This design was run with a modified .lib file in place of the original IHP SG13G2 PDK's. Gate delays, capacitances and power were changed (see the excerpt below), so these are not the results of the original IHP SG13G2. The PDK's .lef, .gds and wire RC files are unchanged.

**src/rtl/queue_dispatcher_pkg.sv**
```systemverilog
// -----------------------------------------------------------------------------
// queue_dispatcher_pkg
// Shared definitions for the queue dispatcher and blocks that address the
// same set of per-class FIFOs.
//   sel_bits()     : width of a queue index for a given queue count
//   state_t        : dispatcher state encoding (PASS / HOLD)
//   DROP_CNT_BITS  : width of the discarded-word counter (drop build only)
// -----------------------------------------------------------------------------
package queue_dispatcher_pkg;

    localparam int DROP_CNT_BITS = 8;

    typedef enum logic {
        PASS = 1'b0,   // hold register empty
        HOLD = 1'b1    // a word is parked, waiting for its FIFO to drain
    } state_t;

    function automatic int sel_bits(input int queue_quantity);
        return $clog2(queue_quantity);
    endfunction

endpackage

```
**src/rtl/queue_dispatcher_onehot_decoder.sv**
```systemverilog
// -----------------------------------------------------------------------------
// onehot_decoder
// Turns a binary queue index into a one-hot queue select, forced to all zeros
// when i_valid is low.
// Ports:
//   i_sel     [SEL_BITS-1:0]        binary queue index
//   i_valid                         select enable
//   o_onehot  [QUEUE_QUANTITY-1:0]  one-hot select (zero when !i_valid)
// -----------------------------------------------------------------------------
module onehot_decoder #(
    parameter int SEL_BITS       = 2,
    parameter int QUEUE_QUANTITY = 4
) (
    input  logic [SEL_BITS-1:0]       i_sel,
    input  logic                      i_valid,
    output logic [QUEUE_QUANTITY-1:0] o_onehot
);

    genvar gi;
    generate
        for (gi = 0; gi < QUEUE_QUANTITY; gi++) begin : g_bit
            assign o_onehot[gi] = i_valid && (i_sel == SEL_BITS'(gi));
        end
    endgenerate

endmodule

```
**src/rtl/queue_dispatcher.sv**
```systemverilog
// -----------------------------------------------------------------------------
// queue_dispatcher
// Routes one upstream word per cycle into one of QUEUE_QUANTITY per-class
// FIFOs, selected by the word's top SEL_BITS bits. The push strobe and data
// are registered (one cycle latency). If the destination FIFO is full, the
// word is parked in a one-entry hold register and upstream is back-pressured
// until that FIFO has room.
//
// Build option: define QUEUE_DISPATCHER_DROP_EN to discard words whose
// destination is full instead of holding them; this adds the drop_count port
// and ties blocked low.
//
// Ports:
//   clk, rst          clock, synchronous active-high reset
//   enb               block enable (low = frozen, no pushes)
//   in_data/in_valid  upstream word and its valid
//   in_ready          combinational accept indication
//   buf_full          per-FIFO full flags (must assert with <=1 slot free)
//   push              registered one-hot write strobe
//   out_data          registered word for the selected FIFO
//   blocked           a word is parked in the hold register
//   drop_count        saturating count of discarded words (drop build only)
// -----------------------------------------------------------------------------
module queue_dispatcher
    import queue_dispatcher_pkg::*;
#(
    parameter int QUEUE_QUANTITY = 4,
    parameter int DATA_BITS      = 8
) (
    input  logic                      clk,
    input  logic                      rst,
    input  logic                      enb,
    input  logic [DATA_BITS-1:0]      in_data,
    input  logic                      in_valid,
    output logic                      in_ready,
    input  logic [QUEUE_QUANTITY-1:0] buf_full,
    output logic [QUEUE_QUANTITY-1:0] push,
    output logic [DATA_BITS-1:0]      out_data,
    output logic                      blocked
`ifdef QUEUE_DISPATCHER_DROP_EN
    ,
    output logic [DROP_CNT_BITS-1:0]  drop_count
`endif
);

    localparam int SEL_BITS = sel_bits(QUEUE_QUANTITY);

    logic [QUEUE_QUANTITY-1:0] r_push;
    logic [DATA_BITS-1:0]      r_out_data;

    logic [SEL_BITS-1:0]       w_in_dest;
    logic                      w_accept;
    logic                      w_push_valid;
    logic [SEL_BITS-1:0]       w_push_sel;
    logic [DATA_BITS-1:0]      w_out_next;
    logic [QUEUE_QUANTITY-1:0] w_push_onehot;

    assign w_in_dest = in_data[DATA_BITS-1 -: SEL_BITS];
    assign w_accept  = in_valid & in_ready;

`ifdef QUEUE_DISPATCHER_DROP_EN
    logic [DROP_CNT_BITS-1:0] r_drop_count;
    logic                     w_drop;

    assign in_ready = enb & ~rst;
    assign blocked  = 1'b0;

    always_comb begin
        w_push_valid = 1'b0;
        w_push_sel   = w_in_dest;
        w_out_next   = r_out_data;
        w_drop       = 1'b0;
        if (w_accept) begin
            if (!buf_full[w_in_dest]) begin
                w_push_valid = 1'b1;
                w_out_next   = in_data;
            end else begin
                w_drop = 1'b1;
            end
        end
    end

    always_ff @(posedge clk) begin
        if (rst) begin
            r_drop_count <= '0;
        end else if (w_drop && (r_drop_count != {DROP_CNT_BITS{1'b1}})) begin
            r_drop_count <= r_drop_count + 1'b1;
        end
    end

    assign drop_count = r_drop_count;
`else
    state_t               r_state;
    state_t               w_state_next;
    logic [DATA_BITS-1:0] r_hold_data;
    logic [SEL_BITS-1:0]  w_hold_dest;
    logic                 w_capture;

    assign w_hold_dest = r_hold_data[DATA_BITS-1 -: SEL_BITS];
    assign in_ready    = enb & ~rst & (r_state == PASS);
    assign blocked     = (r_state == HOLD);

    // All transitions require enb; with enb low the state and hold register
    // stay put and the decoder valid stays low, so push drops to zero.
    always_comb begin
        w_state_next = r_state;
        w_push_valid = 1'b0;
        w_push_sel   = w_in_dest;
        w_out_next   = r_out_data;
        w_capture    = 1'b0;
        if (enb) begin
            case (r_state)
                PASS: begin
                    if (w_accept) begin
                        if (!buf_full[w_in_dest]) begin
                            w_push_valid = 1'b1;
                            w_out_next   = in_data;
                        end else begin
                            w_capture    = 1'b1;
                            w_state_next = HOLD;
                        end
                    end
                end
                HOLD: begin
                    // in_ready is low here, so the release cycle cannot also
                    // accept: this is the single bubble after a stall.
                    if (!buf_full[w_hold_dest]) begin
                        w_push_valid = 1'b1;
                        w_push_sel   = w_hold_dest;
                        w_out_next   = r_hold_data;
                        w_state_next = PASS;
                    end
                end
                default: w_state_next = PASS;
            endcase
        end
    end

    always_ff @(posedge clk) begin
        if (rst) begin
            r_state     <= PASS;
            r_hold_data <= '0;
        end else begin
            r_state <= w_state_next;
            if (w_capture) begin
                r_hold_data <= in_data;
            end
        end
    end
`endif

    onehot_decoder #(
        .SEL_BITS       (SEL_BITS),
        .QUEUE_QUANTITY (QUEUE_QUANTITY)
    ) u_push_decoder (
        .i_sel    (w_push_sel),
        .i_valid  (w_push_valid),
        .o_onehot (w_push_onehot)
    );

    always_ff @(posedge clk) begin
        if (rst) begin
            r_push     <= '0;
            r_out_data <= '0;
        end else begin
            r_push     <= w_push_onehot;
            r_out_data <= w_out_next;
        end
    end

    assign push     = r_push;
    assign out_data = r_out_data;

endmodule
```
**config.mk**
```make
export PLATFORM = ihp-sg13g2
export DESIGN_NAME = queue_dispatcher
export DESIGN_NICKNAME = d
export VERILOG_FILES = /design/src/rtl/queue_dispatcher_pkg.sv /design/src/rtl/queue_dispatcher_onehot_decoder.sv /design/src/rtl/queue_dispatcher.sv
export SDC_FILE = /design/constraint.sdc
export NUM_CORES = 1
export LEC_CHECK = 0
export BUFFER_PORTS_ARGS = -buffer_cell sg13g2_buf_4
export CAP_MARGIN = 15
export CORE_AREA = 18 18 81 84
export CTS_CLUSTER_DIAMETER = 150
export CTS_CLUSTER_SIZE = 5
export DETAILED_ROUTE_END_ITERATION = 16
export DIE_AREA = 0 0 99 102
export LIB_FILES = /design/modified/sg13g2_stdcell_typ_1p20V_25C.lib
export PLACE_DENSITY = 0.79
export REMOVE_ABC_BUFFERS = 1
export SETUP_SLACK_MARGIN = 0.15
export SYNTH_ARGS = -nofsm -noshare
export SYNTH_HDL_FRONTEND = slang
export SYNTH_SLANG_ARGS = --single-unit
```
**constraint.sdc**
```tcl
create_clock -name clk -period 1.3 [get_ports clk]
set_input_delay 0 -clock clk [delete_from_list [all_inputs] [get_ports clk]]
set_output_delay 0 -clock clk [all_outputs]
set_load 0.05 [all_outputs]
```
**ihp-sg13g2_excerpts/config.mk**
```make
# From ihp-sg13g2/config.mk (excerpt)
# The design's config.mk overrides what is set with ?=.
export DONT_USE_CELLS += \
sg13g2_lgcp_1 \
sg13g2_sighold \
sg13g2_slgcp_1 \
sg13g2_dfrbp_2
export MIN_ROUTING_LAYER    ?= Metal2
export MAX_ROUTING_LAYER    ?= Metal5
```
**ihp-sg13g2_excerpts/tech.lef**
```lef
# From ihp-sg13g2/lef/sg13g2_tech.lef (excerpt)
LAYER Metal1
  TYPE ROUTING ;
  DIRECTION HORIZONTAL ;
  PITCH 0.42 ;
  WIDTH 0.16 ;
END Metal1
LAYER Metal2
  TYPE ROUTING ;
  DIRECTION VERTICAL ;
  PITCH 0.48 ;
  WIDTH 0.20 ;
END Metal2
LAYER Metal3
  TYPE ROUTING ;
  DIRECTION HORIZONTAL ;
  PITCH 0.42 ;
  WIDTH 0.20 ;
END Metal3
LAYER Metal4
  TYPE ROUTING ;
  DIRECTION VERTICAL ;
  PITCH 0.48 ;
  WIDTH 0.20 ;
END Metal4
LAYER Metal5
  TYPE ROUTING ;
  DIRECTION HORIZONTAL ;
  PITCH 0.42 ;
  WIDTH 0.20 ;
END Metal5
# From ihp-sg13g2/lef/sg13g2_stdcell.lef (excerpt)
SITE CoreSite
  CLASS CORE ;
  SIZE 0.48 BY 3.78 ;
END CoreSite
```
**ihp-sg13g2_excerpts/setRC.tcl**
```tcl
# From ihp-sg13g2/setRC.tcl (excerpt)
# Resistance in kohm and capacitance in pF, per um of wire. Final timing uses extracted values instead.
set_layer_rc -layer Metal2 -resistance 2.53519E-03 -capacitance 1.69121E-04
set_layer_rc -layer Metal3 -resistance 1.54329E-03 -capacitance 1.82832E-04
set_layer_rc -layer Metal4 -resistance 6.31424E-04 -capacitance 1.66454E-04
set_layer_rc -layer Metal5 -resistance 6.84051E-04 -capacitance 8.57431E-05
set_wire_rc -signal -resistance 2.07259E-03 -capacitance 1.73072E-04
set_wire_rc -clock -resistance 2.48603E-03 -capacitance 1.44812E-04
```
**ihp-sg13g2_excerpts/modified/cells.lib**
```liberty
/* modified .lib: these are not the original PDK's values */
/* An excerpt, not the whole library; the values are the modified ones that the flow read. It holds,
   for a selection of cell families, the type with the most total area after synthesis of the first
   run. It also covers part of the worst setup path after synthesis of the first run. Some of that
   path's arcs have their delay table, with only the index points near the path's slews and loads.
   Of an arc's conditions, only those that set its delay on the path are kept. The other tables are
   samples, cut to their first index points. Everything else is left out. */
/* /design/modified/sg13g2_stdcell_typ_1p20V_25C.lib (modified) */
library (sg13g2_stdcell_typ_1p20V_25C) {
  delay_model : table_lookup;
  capacitive_load_unit (1,pf);
  leakage_power_unit : "1pW";
  time_unit : "1ns";
  voltage_unit : "1V";
  nom_voltage : 1.2;
  power_lut_template (POWER_7x7ds1) {
    variable_1 : input_transition_time;
    variable_2 : total_output_net_capacitance;
  }
  lu_table_template (TIMING_DELAY_7x7ds1) {
    variable_1 : input_net_transition;
    variable_2 : total_output_net_capacitance;
  }
  power_lut_template (passive_POWER_7x1ds1) {
    variable_1 : input_transition_time;
  }
  cell (sg13g2_a21oi_1) {
    area : 9.072;
    cell_leakage_power : 140.807;
    pin (Y) {
      direction : "output";
      function : "!((A1*A2)+B1)";
      timing () {
        related_pin : "A1";
        timing_sense : negative_unate;
        timing_type : combinational;
        cell_rise (TIMING_DELAY_7x7ds1) {
          index_1 ("0.0186, 0.0966, 0.174");
          index_2 ("0.001, 0.0234, 0.039");
          values ( \
            "0.0239242, 0.0911385, 0.137055", \
            "0.0370504, 0.107693, 0.153826", \
            "0.0442357, 0.121611, 0.168331" \
          );
        }
      }
    }
    pin (A1) {
      direction : "input";
      capacitance : 0.00325503;
      rise_capacitance : 0.00322479;
      fall_capacitance : 0.00328527;
    }
    pin (A2) {
      direction : "input";
      capacitance : 0.00329345;
      rise_capacitance : 0.00334349;
      fall_capacitance : 0.00324341;
    }
    pin (B1) {
      direction : "input";
      capacitance : 0.00310855;
      rise_capacitance : 0.0031847;
      fall_capacitance : 0.00303241;
    }
  }
  cell (sg13g2_and2_1) {
    area : 9.072;
    cell_leakage_power : 140.362;
    pin (X) {
      direction : "output";
      function : "(A*B)";
      timing () {
        related_pin : "B";
        timing_sense : positive_unate;
        timing_type : combinational;
        cell_rise (TIMING_DELAY_7x7ds1) {
          index_1 ("0.0186, 0.0966, 0.174");
          index_2 ("0.001, 0.0234");
          values ( \
            "0.0368495, 0.0726476", \
            "0.0529266, 0.0891353", \
            "0.0638872, 0.100719" \
          );
        }
      }
    }
    pin (A) {
      direction : "input";
      capacitance : 0.00358501;
      rise_capacitance : 0.00358756;
      fall_capacitance : 0.00358244;
    }
    pin (B) {
      direction : "input";
      capacitance : 0.00357593;
      rise_capacitance : 0.00365119;
      fall_capacitance : 0.00350066;
    }
  }
  cell (sg13g2_buf_4) {
    area : 14.5152;
    cell_leakage_power : 620.731;
    pin (X) {
      direction : "output";
      function : "A";
      timing () {
        related_pin : "A";
        timing_sense : positive_unate;
        timing_type : combinational;
        cell_fall (TIMING_DELAY_7x7ds1) {
          index_1 ("0.0186, 0.0966");
          index_2 ("0.001, 0.0936");
          values ( \
            "0.0399645, 0.0810534", \
            "0.0639009, 0.105635" \
          );
        }
      }
    }
    pin (A) {
      direction : "input";
      capacitance : 0.00484982;
      rise_capacitance : 0.00505555;
      fall_capacitance : 0.00464409;
    }
  }
  cell (sg13g2_dfrbpq_1) {
    area : 48.9888;
    cell_leakage_power : 505.411;
    pin (Q) {
      direction : "output";
      function : "IQ";
      timing () {
        related_pin : "CLK";
        timing_sense : non_unate;
        timing_type : rising_edge;
        cell_fall (TIMING_DELAY_7x7ds1) {
          index_1 ("0.0186, 0.0966, 0.174");
          index_2 ("0.0648, 0.108");
          values ( \
            "0.23467, 0.309233", \
            "0.264187, 0.338632", \
            "0.283841, 0.358284" \
          );
        }
      }
    }
    pin (CLK) {
      direction : "input";
      capacitance : 0.00321283;
      rise_capacitance : 0.00344445;
      fall_capacitance : 0.00294261;
      internal_power () {
        rise_power (passive_POWER_7x1ds1) {
          index_1 ("0.0186, 0.0966, 0.174");
          values ( \
            "0.00773276, 0.00746235, 0.00748083" \
          );
        }
      }
    }
    pin (D) {
      direction : "input";
      capacitance : 0.00164676;
      rise_capacitance : 0.00163505;
      fall_capacitance : 0.00165848;
    }
    pin (RESET_B) {
      direction : "input";
      capacitance : 0.00590053;
      rise_capacitance : 0.00591204;
      fall_capacitance : 0.00589092;
    }
    ff (IQ,IQN) {
      clear : "RESET_B'";
      clocked_on : "CLK";
      next_state : "D";
    }
  }
  cell (sg13g2_inv_1) {
    area : 5.4432;
    cell_leakage_power : 97.655;
    pin (Y) {
      direction : "output";
      function : "!(A)";
      timing () {
        related_pin : "A";
        timing_sense : negative_unate;
        timing_type : combinational;
        cell_rise (TIMING_DELAY_7x7ds1) {
          index_1 ("0.0186, 0.0966, 0.174");
          index_2 ("0.001, 0.0234, 0.039");
          values ( \
            "0.0143953, 0.0594278, 0.0896959", \
            "0.0278834, 0.0891653, 0.120639", \
            "0.0346215, 0.112721, 0.147866" \
          );
        }
      }
    }
    pin (A) {
      direction : "input";
      capacitance : 0.00375636;
      rise_capacitance : 0.00382415;
      fall_capacitance : 0.00368858;
    }
  }
  cell (sg13g2_mux2_1) {
    area : 18.144;
    cell_leakage_power : 339.948;
    pin (X) {
      direction : "output";
      function : "(!S*A0)+(S*A1)";
      timing () {
        related_pin : "S";
        timing_sense : negative_unate;
        timing_type : combinational;
        when : "(A0 * !A1)";
        cell_rise (TIMING_DELAY_7x7ds1) {
          index_1 ("0.0186, 0.0966, 0.174");
          index_2 ("0.001, 0.0234, 0.039");
          values ( \
            "0.109784, 0.175564, 0.217063", \
            "0.14142, 0.207299, 0.248811", \
            "0.161094, 0.226948, 0.268385" \
          );
        }
      }
      internal_power () {
        related_pin : "S";
        rise_power (POWER_7x7ds1) {
          index_1 ("0.0186, 0.0966");
          index_2 ("0.001, 0.0234");
          values ( \
            "0.00680758, 0.00709303", \
            "0.00673907, 0.00701005" \
          );
        }
      }
    }
    pin (A0) {
      direction : "input";
      capacitance : 0.00372594;
      rise_capacitance : 0.00378283;
      fall_capacitance : 0.00366903;
    }
    pin (A1) {
      direction : "input";
      capacitance : 0.00386538;
      rise_capacitance : 0.00392205;
      fall_capacitance : 0.00380871;
    }
    pin (S) {
      direction : "input";
      capacitance : 0.00676742;
      rise_capacitance : 0.00682943;
      fall_capacitance : 0.0067054;
    }
  }
  cell (sg13g2_nand2b_1) {
    area : 9.072;
    cell_leakage_power : 140.194;
    pin (Y) {
      direction : "output";
      function : "!(!A_N*B)";
    }
    pin (A_N) {
      direction : "input";
      capacitance : 0.00221976;
      rise_capacitance : 0.00224938;
      fall_capacitance : 0.00219014;
    }
    pin (B) {
      direction : "input";
      capacitance : 0.00299512;
      rise_capacitance : 0.00311227;
      fall_capacitance : 0.00287797;
    }
  }
  cell (sg13g2_nand3_1) {
    area : 9.072;
    pin (Y) {
      direction : "output";
      function : "!(A*B*C)";
      timing () {
        related_pin : "B";
        timing_sense : negative_unate;
        timing_type : combinational;
        cell_fall (TIMING_DELAY_7x7ds1) {
          index_1 ("0.174, 0.3294, 0.6408");
          index_2 ("0.001, 0.0234");
          values ( \
            "0.062684, 0.165497", \
            "0.0777023, 0.200543", \
            "0.0985127, 0.257198" \
          );
        }
      }
    }
    pin (A) {
      direction : "input";
      capacitance : 0.00285097;
      rise_capacitance : 0.00288658;
      fall_capacitance : 0.00281536;
    }
    pin (B) {
      direction : "input";
      capacitance : 0.0029794;
      rise_capacitance : 0.00308376;
      fall_capacitance : 0.00287503;
    }
    pin (C) {
      direction : "input";
      capacitance : 0.00294938;
      rise_capacitance : 0.00306925;
      fall_capacitance : 0.00282951;
    }
  }
  cell (sg13g2_nor2_1) {
    area : 7.2576;
    cell_leakage_power : 170.822;
    pin (Y) {
      direction : "output";
      function : "!(A+B)";
      timing () {
        related_pin : "A";
        timing_sense : negative_unate;
        timing_type : combinational;
        cell_rise (TIMING_DELAY_7x7ds1) {
          index_1 ("0.174, 0.3294");
          index_2 ("0.039, 0.0648");
          values ( \
            "0.212801, 0.311062", \
            "0.248563, 0.349055" \
          );
        }
      }
    }
    pin (A) {
      direction : "input";
      capacitance : 0.00310149;
      rise_capacitance : 0.00307242;
      fall_capacitance : 0.00313056;
    }
    pin (B) {
      direction : "input";
      capacitance : 0.00297744;
      rise_capacitance : 0.00305263;
      fall_capacitance : 0.00290225;
    }
  }
  cell (sg13g2_o21ai_1) {
    area : 9.072;
    cell_leakage_power : 174.763;
    pin (Y) {
      direction : "output";
      function : "!((A1+A2)*B1)";
      timing () {
        related_pin : "A1";
        timing_sense : negative_unate;
        timing_type : combinational;
        cell_rise (TIMING_DELAY_7x7ds1) {
          index_1 ("0.0186, 0.0966");
          index_2 ("0.001, 0.0234");
          values ( \
            "0.0347576, 0.116286", \
            "0.0495811, 0.133137" \
          );
        }
      }
      internal_power () {
        related_pin : "B1";
        rise_power (POWER_7x7ds1) {
          index_1 ("0.0186, 0.0966, 0.174");
          index_2 ("0.001, 0.0234");
          values ( \
            "0.00170888, 0.00222709", \
            "0.00155412, 0.00198893", \
            "0.00170374, 0.00184296" \
          );
        }
      }
    }
    pin (A1) {
      direction : "input";
      capacitance : 0.00458531;
      rise_capacitance : 0.00471128;
      fall_capacitance : 0.00445933;
    }
    pin (A2) {
      direction : "input";
      capacitance : 0.00454322;
      rise_capacitance : 0.00479745;
      fall_capacitance : 0.00428898;
    }
    pin (B1) {
      direction : "input";
      capacitance : 0.0043651;
      rise_capacitance : 0.00448748;
      fall_capacitance : 0.00424271;
    }
  }
  cell (sg13g2_or3_1) {
    area : 12.7008;
    cell_leakage_power : 199.954;
    pin (X) {
      direction : "output";
      function : "(A+B+C)";
      timing () {
        related_pin : "A";
        timing_sense : positive_unate;
        timing_type : combinational;
        cell_rise (TIMING_DELAY_7x7ds1) {
          index_1 ("0.0186, 0.0966");
          index_2 ("0.001, 0.0234");
          values ( \
            "0.0561641, 0.115011", \
            "0.0917345, 0.150925" \
          );
        }
      }
    }
    pin (A) {
      direction : "input";
      capacitance : 0.00285365;
      rise_capacitance : 0.00286529;
      fall_capacitance : 0.00284203;
    }
    pin (B) {
      direction : "input";
      capacitance : 0.00278039;
      rise_capacitance : 0.00282082;
      fall_capacitance : 0.00273997;
    }
    pin (C) {
      direction : "input";
      capacitance : 0.00264339;
      rise_capacitance : 0.00274933;
      fall_capacitance : 0.00253746;
    }
  }
  cell (sg13g2_tiehi) {
    area : 7.2576;
    cell_leakage_power : 120.197;
    pin (L_HI) {
      direction : "output";
      function : "1";
    }
  }
}
```
Results with the modified .lib:
## Yosys cells after proc, flatten, opt, wreduce, memory -nomap -nowiden

Cells that the tools add are included.

- Equality and inequality tests: 6
- Div/mod/pow operators: 0
- Add/sub/neg operators: 0
- Order comparisons: 2
- $mul: 0
- Multiplexer cells: 22
- Reductions and logical operators: 6
- Shift-type cells: 0
- Bitwise gates (word level): 5

Operator list:

| kind | count |
|---|---|
| 8-bit two-way mux | 3 |
| 8-bit case mux with 2 select lines | 1 |
| 1-bit two-way mux | 11 |
| 2-bit by 3-bit less-than comparator with 1-bit output, second input constant | 2 |
| 2-bit two-way mux | 3 |
| 2-bit != test, second input constant | 3 |
| 1-bit binary-select mux with 2-bit select | 2 |
| 2-bit equality test, second input constant | 2 |
| 1-bit logical AND | 4 |
| 1-bit case mux with 2 select lines | 2 |
| 4-bit AND reduction | 1 |
| 1-bit AND | 3 |
| 2-bit by 1-bit equality test with 1-bit output, second input constant | 1 |
| 2-bit logical NOT | 1 |
| 1-bit inverter | 2 |

- RAM bits: 0
- Bits of input ports: 16
- Bits in read-only memories: 0
- Memories: 0
- Bits in registers: 21
- Word-level logic and storage cells: 45
- Bits in latches: 0

## Longest topological paths before layout

Gate-level depths: netlist of the first run.

- Word-level depth: 8
- Gate-level depth with buffers: 6
- Mapped depth without buffers: 5

## By module

From an unflattened synthesis of the first run, not the netlist that was laid out.

- Cells, all modules: 106
- Area total of the unflattened synthesis: 2012.2 um2

By module, submodules not included:

| module | cells an instance | area an instance (um2) | instances |
|---|---|---|---|
| queue_dispatcher | 100 | 1950.5 | 1 |
| onehot_decoder | 6 | 61.7 | 1 |

## Worst setup path after synthesis of the first run

No wires, ideal clock.

- Path type: register to register
- Start point: register r_state, in the netlist blocked
- End point: register r_hold_data[6]
- Buffers on the path: 1
- Period minus slack after synthesis: 937 ps
- Arrival: 848 ps
- Setup slack: 363 ps
- Stages on the path, launching flop included: 6
- Cell sequence: dfrbpq_1 nor2_1 nand3_1 buf_4 mux2_1 and2_1

- Longest elaborated chain between the ends: 6

RTL lines:

| what | line | source |
|---|---|---|
| start: declaration | queue_dispatcher.sv:93 | `state_t r_state;` |
| start signal: assignment | queue_dispatcher.sv:144 | `r_state <= w_state_next;` |
| 1-bit inverter | n/a |  |
| 1-bit AND | queue_dispatcher.sv:100 | `assign in_ready = enb & ~rst & (r_state == PASS);` |
| named net in_ready | queue_dispatcher.sv:35 | `output logic in_ready,` |
| 1-bit AND | queue_dispatcher.sv:59 | `assign w_accept = in_valid & in_ready;` |
| 1-bit two-way mux | queue_dispatcher.sv:114 | `if (w_accept) begin` |
| 1-bit two-way mux | queue_dispatcher.sv:112 | `case (r_state)` |
| 1-bit two-way mux | queue_dispatcher.sv:111 | `if (enb) begin` |
| end signal: assignment | queue_dispatcher.sv:146 | `r_hold_data <= in_data;` |
| end: declaration | queue_dispatcher.sv:95 | `logic [DATA_BITS-1:0] r_hold_data;` |

The timed path passes the listed nets, and every way through them passes these cells.
A chain may end at the register's enable or synchronous reset.

## Final worst setup path of the first run

- Start point: register r_hold_data[7]
- End point: register r_out_data[4], in the netlist out_data[4]

- Longest elaborated chain between the ends: 4

RTL lines:

| what | line | source |
|---|---|---|
| 1-bit binary-select mux with 2-bit select | queue_dispatcher.sv:127 | `if (!buf_full[w_hold_dest]) begin` |
| 1-bit two-way mux (implied by the code) | queue_dispatcher.sv:127 |  |
| 2-bit != test (no line) | n/a |  |
| 4-bit AND reduction (no line) | n/a |  |
| end signal: assignment | queue_dispatcher.sv:167 | `r_out_data <= w_out_next;` |
| end: declaration | queue_dispatcher.sv:49 | `logic [DATA_BITS-1:0] r_out_data;` |

Every way passes these cells. The select of a mux whose other input is x is not followed.

## The excerpt's cells in the synthesized netlist of the first run

Instances and area:

| cell type | count | area of all instances (um2) |
|---|---|---|
| dfrbpq_1 | 21 | 1028.8 |
| mux2_1 | 12 | 217.7 |
| o21ai_1 | 15 | 136.1 |
| a21oi_1 | 7 | 63.5 |
| and2_1 | 7 | 63.5 |
| nand2b_1 | 7 | 63.5 |
| nor2_1 | 8 | 58.1 |
| buf_4 | 3 | 43.5 |
| nand3_1 | 3 | 27.2 |
| or3_1 | 2 | 25.4 |
| inv_1 | 4 | 21.8 |
| tiehi | 1 | 7.3 |
| types not in the excerpt (8) | 13 | 174.2 |
| all cells | 103 | 1930.5 |

## Worst setup path after synthesis of the first run, arc by arc

No wires, ideal clock.

- Path type: register to register
- Clock arrival at the launching flip-flop: 0.0000 ns

Arc by arc:

| cell type | arc | transitions | slew at the input (ns) | load capacitance (pF) | cell delay (ns) |
|---|---|---|---|---|---|
| dfrbpq_1 | CLK->Q | rise->fall | 0.0000 | 0.0734 | 0.2426 |
| nor2_1 | A->Y | fall->rise | 0.1778 | 0.0531 | 0.2673 |
| nand3_1 | B->Y | rise->fall | 0.2956 | 0.0046 | 0.0937 |
| buf_4 | A->X | fall->fall | 0.0638 | 0.0565 | 0.0787 |
| mux2_1 | S->X | fall->rise | 0.0369 | 0.0036 | 0.1250 |
| and2_1 | B->X | rise->rise | 0.0344 | 0.0016 | 0.0411 |

- Arrival: 0.8484 ns
- Required time: 1.2117 ns
- Setup slack: 0.3633 ns

Results with the modified .lib:
==> reports/metrics.cfg, run 1 <==
[layout]
fin_util_pct=65.1
fin_nets=180
area_growth_pct=35.2
fin_area_sq_mm=0.00261
drive_gt1_share_pct=24.8
fin_cells=165
n_antenna_cell=0
fillCellCount=209

[global_route]
grt_pass1_vias=884
grt_pass1_wl_microns=5890
overflow=0
grt_max_degree=9
grt_usage_pct=5.44
antenna_found_initial=0

[hold_path]
hold_class=in2reg

[run]
cap_viol_max_count=0

[clock_network]
cts.sink_count=21
cts_tree=built
cts_buffers=5
postCtsSetupBuffers=0
htree_levels=2
clkLatencyLatePin_ns=0.13
root_buffer=buf_2
clockBufferDepth=2
clk_pin_slew_worst_paths_ns=0.05

[sta]
fin_ws_ns=0.411
tightest_slew_ns=0.197
tns_ns=0
rsz0062_at_grt=false
finalHoldViolCount=0
fanout_violations=0
finClkSkew_ns=0.00348
period_minus_slack_ns=0.889
maxSlewHeadroom_pct=92.1
fin_crit_sh_pct=68.4
worst_hold_slack_ns=0.00775
slew_violations=0
fmax_mhz=1120
finalSetupViolCount=0

[route]
wl_per_cell_microns=22.2
viasPerCell=5.10
dr.first_iter.drc_count=41
ant_nets=0
drtPass1Iterations=4
vias=842
wl_microns=3660
drc=0

[synth]
syn-cell-area_sq_mm=0.00193
ys.flop_type=dfrbpq_1
synth_area_per_cell_sq_um=18.7
ys_warn_count=1
synth_top_area_share_pct=53.3
yosysMostFrequentCell=dfrbpq_1
synth-simple-area-share_pct=17.6
ys_ff_latch=21
synth.mux.area_fraction_pct=13.3
yosysSeqAreaShare_pct=53.3
synth_comb_area_leader=simple AND/OR/NAND/NOR gates
ys_top_cells_by_area=dfrbpq_1 53%, mux2_1 11%, o21ai_1 7.0%, a21oi_1 3.3%, and2_1 3.3%
synthTopCellsByCount=21 x dfrbpq_1, 15 x o21ai_1, 12 x mux2_1, 8 x nor2_1
ys_types=20
synth_xor_area_share_pct=0
synth_compound_area_share_pct=11.0
synth_top_area_cell=dfrbpq_1
synthCells=103

[place]
pre_cts_ws_ns=0.421
dp.cells=154
hpwl_microns=3070
place.gp.congestion=0.474
port_buffers=29
placed_area_sq_mm=0.00249

[pwr]
swShare_pct=25.9
leakage_nw=191
powerDensity_mw_per_mm2=393
ir_worst_vdd_v=0.00271
pwr-share-clk_pct=22.9
intPower_mw=0.761
switching_power_mw=0.266
sequentialPowerShare_pct=62.4
power_frac_comb_pct=14.7
power_mw=1.03

[floorplan]
taps=0
core-area_sq_mm=0.00401
die_w_microns=99
initial_utilization_pct=48.1
die_y_microns=102
io_pins=30
dieArea_sq_mm=0.0101
row_count=17

[worst_setup_path]
start_kind=flop
worstPathMaxFanout=8
required_ns=1.34
cp.arrival_ns=0.93
crit_path_end_kind=flop
crit_type=reg2reg

[status]
outcome=completed

==> placed cells by master (no fill, tap or decap), drive strengths merged <==
cell         count
nand2            3
nand3            3
dlygate4sd3      3
dfrbpq          21
mux4             1
nor4             1
or3              2
and2             7
nor3             2
nor2             8
inv              5
o21ai           15
nand2b           7
mux2            12
buf             44
tiehi           21
a21o             1
a21oi            7
and3             2
==> power groups by stage <==
stage / Combinational [mW] / Sequential (mW) / Clock (mW)
global route: 0.164 / 0.642 / 0.266
global placement: 0.142 / 0.648 / 0
finish: 0.151 / 0.641 / 0.235
floorplan: 0.0599 / 0.675 / 0
CTS: 0.150 / 0.641 / 0.241
detailed placement: 0.145 / 0.649 / 0
==> layout make-up <==
class | instances | area [sq um] | area share [%]
Sequential cell | 21 | 1030 | 39.4
Multi-Input combinational cell | 71 | 807 | 30.9
Timing Repair Buffer | 39 | 521 | 19.9
Tie cell | 21 | 152 | 5.84
Clock buffer | 8 | 72.6 | 2.78
Inverter | 5 | 29.0 | 1.11
==> cell families after synthesis <==
family | Yosys count
simple gates | 35
compound gates | 23
flops | 21
mux | 13
buf+inv | 10
other cells | 1
==> registers in the layout (all words and copies together), names as in the netlist <==
register / count
out_data: 8
r_hold_data: 8
push: 4
blocked: 1
==> critical path, stage by stage (launching register included) <==
cell	delay (ns)
dfrbpq_1	0.18
mux2_1	0.19
nor3_2	0.08
or3_1	0.14
buf_1	0.12
o21ai_1	0.04
a21oi_1	0.04
==> final timing paths <==
path,start,to,slack (ns),cells past startpoint
worst min register to register,out_data[6],out_data[6],0.22,2
worst max register to register,r_hold_data[7],out_data[4],0.41,6
worst max-delay path,r_hold_data[7],out_data[4],0.41,6
worst min-delay path,in_data[5],out_data[5],0.008,3
==> per-layer routing <==
metal	global-route usage (%)	wire length (microns)	share of wire [%]	vias to the layer above
Metal3	7.36	1340	37	10
Metal5	0	0	0	-
Metal1	-	-	-	473
Metal4	0	45	1.2	0
Metal2	15.2	2270	62	359
==> what timing repair did <==
item	4_1_cts	5_1_grt
hold buffers	3	0
hold endpoints to repair	3	0
gates resized for setup	0	0
(Power assumes the default switching activity.)
==> run 2, diff against run 1 <==
--- a/config.mk
+++ b/config.mk
@@ -7,11 +7,10 @@
 export LEC_CHECK = 0
 export BUFFER_PORTS_ARGS = -buffer_cell sg13g2_buf_4
 export CAP_MARGIN = 15
-export CORE_AREA = 18 18 81 84
+export CORE_UTILIZATION = 47
 export CTS_CLUSTER_DIAMETER = 150
 export CTS_CLUSTER_SIZE = 5
 export DETAILED_ROUTE_END_ITERATION = 16
-export DIE_AREA = 0 0 99 102
 export LIB_FILES = /design/modified/sg13g2_stdcell_typ_1p20V_25C.lib
 export PLACE_DENSITY = 0.79
 export REMOVE_ABC_BUFFERS = 1
==> constraint.sdc (replaced) <==
create_clock -name clk -period 0.8 [get_ports clk]
set_input_delay 0 -clock clk [delete_from_list [all_inputs] [get_ports clk]]
set_output_delay 0 -clock clk [all_outputs]
set_load 0.05 [all_outputs]
Results with the modified .lib:
==> run 2 against run 1 <==
Final area up 6.9%. Power up 66%. Clock skew up 0.0025 ns. Highest routed layer unchanged. Worst setup slack worse by 0.41 ns. Count of clock-buffer cells in the layout unchanged. Sequential share of layout area down 2.4 points. Largest power group unchanged. Global-route usage up 0.34 points. Largest cell class unchanged.
==> reports/metrics.cfg, run 2 (synthesis results as in run 1) <==
[status]
outcome=completed

[layout]
mostFrequentLayoutCells=31 x buf_4, 21 x tiehi, 19 x dfrbpq_1, 15 x o21ai_1, 12 x mux2_1
fillCellCount=174
fin_nets=192
area_growth_pct=44.6
fin_cells=177
drive_gt1_share_pct=28.8
n_antenna_cell=0
final_common_cell=buf_4

[global_route]
grt_pass1_wl_microns=5870
overflow=0
grt_max_degree=9
antenna_found_initial=0
grt_usage_pct=5.79
grt_pass1_vias=936

[run]
cap_viol_max_count=0

[floorplan]
taps=0
dieArea_sq_mm=0.00982
die_y_microns=99.1
initial_utilization_pct=50.4
core-area_sq_mm=0.00383
row_count=16
io_pins=30
die_w_microns=99.1

[sta]
fmax_mhz=1260
slew_violations=0
period_minus_slack_ns=0.797
fin_crit_sh_pct=99.6
worst_hold_slack_ns=0.0123
finalSetupViolCount=0
tightest_slew_ns=0.119
rsz0062_at_grt=true
finalHoldViolCount=0
fanout_violations=0
maxSlewHeadroom_pct=95.3
finClkSkew_ns=0.00599

[place]
place.gp.congestion=0.473
port_buffers=29
hpwl_microns=2900
dp.cells=156

[worst_setup_path]
worstPathMaxFanout=4
cp.arrival_ns=0.83
ff2ff_setup_slack_ns=0.003
cp_cell_sequence=mux2_1, nor3_2, or3_1, nand3_1, nor2_1
crit_start=r_hold_data[7]
start_kind=flop
required_ns=0.83
crit_path_end_kind=flop
crit_end=push[3]
cp_slowest_cell=mux2_1
crit_type=reg2reg
r2r_cells=5
r2r_end=push[3]
r2r-start=r_hold_data[7]
slowest_delay_ns=0.18

[route]
wl_metal2_microns=2310
vias=892
metal3WireLength_microns=1370
wl_microns=3750
dr.first_iter.drc_count=88
viasPerCell=5.04
ant_nets=0
highest_layer=Metal4
drtPass1Iterations=4
wl_per_cell_microns=21.2
drc=0
wl_metal4_microns=65

[pwr]
ir_worst_vdd_v=0.00325
swShare_pct=26.2
power_mw=1.70
power_frac_comb_pct=15.8
pwr-share-clk_pct=22.9
intPower_mw=1.25
switching_power_mw=0.445
leakage_nw=156
powerDensity_mw_per_mm2=609
sequentialPowerShare_pct=61.3

[clock_network]
cts_buffers=5
cts_tree=built
clkLatencyLatePin_ns=0.13
htree_levels=2
root_buffer=buf_2
clk_pin_slew_worst_paths_ns=0.05
cts.sink_count=21
clockBufferDepth=2

[hold_path]
hold_class=in2reg

run 2: worst min path at each step:
stage | start | end | slack (ns) | cells past startpoint
3_5_place_dp | rst | r_hold_data[7] | 0.11 | 2
3_3_place_gp | rst | r_hold_data[7] | 0.11 | 2
2_1_floorplan | rst | r_hold_data[7] | 0.04 | 1
6_report | in_data[3] | out_data[3] | 0.01 | 3
4_1_cts | rst | r_hold_data[3] | 0.0003 | 3
5_1_grt | in_data[3] | out_data[3] | 0.01 | 3
run 2: what timing repair did:
item / CTS / global route
setup buffers: 1 / 4
endpoints found under the setup margin: 21 / 21
pin swaps: 2 / 5
endpoints found under the hold margin: 4 / 3
gates resized for setup: 6 / 6
hold buffers: 4 / 4
run 2: metrics by stage:
step | worst slack, ns | instance area (sq um) | utilization, % | setup TNS, ns
after CTS | 0.0255 | 2670 | 69.7 | 0
after global placement | 0.0188 | 2510 | 65.4 | 0
after floorplan | -0.443 | 2020 | - | -6.17
final | 0.00339 | 2790 | 72.9 | 0
after global routing | -0.0191 | 2790 | 72.9 | -0.0960
after detailed placement | -0.00617 | 2510 | 65.4 | -0.0153
run 2: area by class of cell:
cell class | count | area, sq um | area share (%)
tie | 21 | 152 | 5.46
multi-input combinational | 71 | 818 | 29.3
clock buffer | 8 | 72.6 | 2.60
timing repair buffer | 51 | 688 | 24.6
inverter | 5 | 29.0 | 1.04
sequential | 21 | 1030 | 37.0
run 2: per-layer routing:
layer	track usage (%)	vias up
Metal5	0	-
Metal4	0	0
Metal3	7.74	12
Metal2	16.5	380
Metal1	-	500
run 2: power by group through the flow:
stage | Sequential (mW) | Combinational [mW] | Clock, mW
finish | 1.04 | 0.269 | 0.389
global route | 1.04 | 0.293 | 0.442
CTS | 1.04 | 0.249 | 0.402
detailed placement | 1.05 | 0.236 | 0
global placement | 1.05 | 0.231 | 0
floorplan | 1.10 | 0.0973 | 0
run 2: worst max-delay path: cells and delay by family (launching register included):
family,cells,cell delay (ns)
flip-flops,1,0.16
multiplexers,1,0.18
AND/OR/NAND/NOR,4,0.36
==> run 3, diff against run 2 <==
--- a/config.mk
+++ b/config.mk
@@ -6,13 +6,12 @@
 export NUM_CORES = 1
 export LEC_CHECK = 0
 export BUFFER_PORTS_ARGS = -buffer_cell sg13g2_buf_4
-export CAP_MARGIN = 15
-export CORE_UTILIZATION = 47
+export CORE_UTILIZATION = 45
 export CTS_CLUSTER_DIAMETER = 150
 export CTS_CLUSTER_SIZE = 5
 export DETAILED_ROUTE_END_ITERATION = 16
 export LIB_FILES = /design/modified/sg13g2_stdcell_typ_1p20V_25C.lib
-export PLACE_DENSITY = 0.79
+export PLACE_DENSITY = 0.76
 export REMOVE_ABC_BUFFERS = 1
 export SETUP_SLACK_MARGIN = 0.15
 export SYNTH_ARGS = -nofsm -noshare
Results with the modified .lib:
==> run 3 against run 2 <==
Sequential power barely moved. Largest power group unchanged. Register-to-register slack barely moved. Non-clock buffer count rose by 3.
==> reports/metrics.cfg, run 3 (synthesis results as in run 1) <==
[pwr]
powerDensity_mw_per_mm2=603
ir_worst_vdd_v=0.00490
leakage_nw=157

[sta]
worst_hold_slack_ns=0.00676
fmax_mhz=1280
finalSetupViolCount=0
fanout_violations=0
finalHoldViolCount=0
period_minus_slack_ns=0.783
rsz0062_at_grt=true
slew_violations=0
tightest_slew_ns=0.124
fin_crit_sh_pct=97.9
maxSlewHeadroom_pct=95.0
finClkSkew_ns=0.00951

[floorplan]
taps=0
die_y_microns=101
row_count=16
core-area_sq_mm=0.00392
dieArea_sq_mm=0.0101
die_w_microns=101
initial_utilization_pct=49.3
io_pins=30

[global_route]
grt_usage_pct=5.59
overflow=0
antenna_found_initial=0
grt_max_degree=9
grt_pass1_wl_microns=5850
grt_pass1_vias=888

[route]
dr.first_iter.drc_count=112
viasPerCell=5.09
vias=917
drc=0
drtPass1Iterations=4
ant_nets=0
wl_microns=3800
wl_per_cell_microns=21.1

[layout]
area_growth_pct=46.2
final_common_cell=buf_4
drive_gt1_share_pct=30.0
fin_util_pct=72.0
n_antenna_cell=0
fin_nets=195
mostFrequentLayoutCells=31 x buf_4, 21 x tiehi, 19 x dfrbpq_1, 15 x o21ai_1

[status]
outcome=completed

[worst_setup_path]
crit_path_end_kind=flop
r2r_cells=6
crit_type=reg2reg
crit_buf_inv=1
critical_path_depth=6
cp.arrival_ns=0.82
cp_slowest_cell=mux2_2
required_ns=0.84
worstPathMaxFanout=3
slowest_delay_ns=0.19
critical-path-top-delay-family=multiplexers
start_kind=flop
cp_cell_sequence=mux2_1, nor3_2, buf_1, nor2_2, mux2_2, nor2_1

[hold_path]
min_path_cells=3
hold_class=in2reg

[run]
cap_viol_max_count=0

[clock_network]
cts_buffers=5
cts.sink_count=21
cts_tree=built
htree_levels=2
clkLatencyLatePin_ns=0.13
clockBufferDepth=2
clk_pin_slew_worst_paths_ns=0.05
root_buffer=buf_2

[place]
port_buffers=29
place.gp.congestion=0.465
hpwl_microns=2800

-- run 3: changes by cell type in the layout (fill, tap and decap cells not counted) --
cell           change
mux2_2             +1
dlygate4sd3_1      -2
buf_2              +2
buf_1              +3
mux2_1             -1
buf_16             +1
buf_8              -1
-- run 3: report_power, final --
| part | internal, mW | switching [mW] |
|---|---|---|
| clock network | 0.127 | 0.265 |
| logic | 0.104 | 0.167 |
| registers | 1.02 | 0.0167 |
| total | 1.26 | 0.448 |
-- run 3: metrics by stage --
stage	setup slack [ns]	cells	setup TNS (ns)	total power, mW	cell area [sq um]
after floorplan	-0.443	118	-6.17	1.19	2020
after global placement	0.0389	156	0	1.29	2520
after detailed placement	0.00928	156	0	1.29	2520
after CTS	0.0292	170	0	1.70	2700
after global routing	-0.0388	180	-0.353	1.78	2820
final	0.0166	180	0	1.70	2820
-- run 3: worst reg2reg max path: cells and delay by family, from the launching register on --
family	cells	stage delay [ns]
DFF	1	0.16
and+or+nand+nor	3	0.13
muxes	2	0.35
buffers and inverters	1	0.05
-- run 3: layout make-up --
| type | count | area (sq um) |
|---|---|---|
| timing repair buffer | 54 | 717 |
| multi-input combinational | 71 | 820 |
| sequential | 21 | 1030 |
| tie | 21 | 152 |
| clock buffer | 8 | 72.6 |
| inverter | 5 | 29.0 |
| fill | 190 | 1100 |
-- run 3: path summary, 6_finish.rpt --
kind,startpoint,end,slack [ns]
max reg2reg,r_hold_data[7],push[3],0.02
min reg2reg,out_data[6],out_data[6],0.22
min,in_data[2],out_data[2],0.007
max,r_hold_data[7],push[3],0.02
-- run 3: routing by layer --
metal   wire length (microns)  up-vias  global-route usage [%]
Metal1                      -      502                       -
Metal2                   2250      391                    16.5
Metal3                   1390       24                    7.05
Metal4                    162        0                       0
Metal5                      0        -                       0
-- run 3: timing repair --
action / 4_1_cts / 5_1_grt
pin swaps: 4 / 2
hold buffers: 4 / 2
setup buffers: 2 / 8
cloned: 0 / 0
setup endpoints to repair: 21 / 21
hold endpoints to repair: 4 / 2
gates resized for setup: 6 / 5
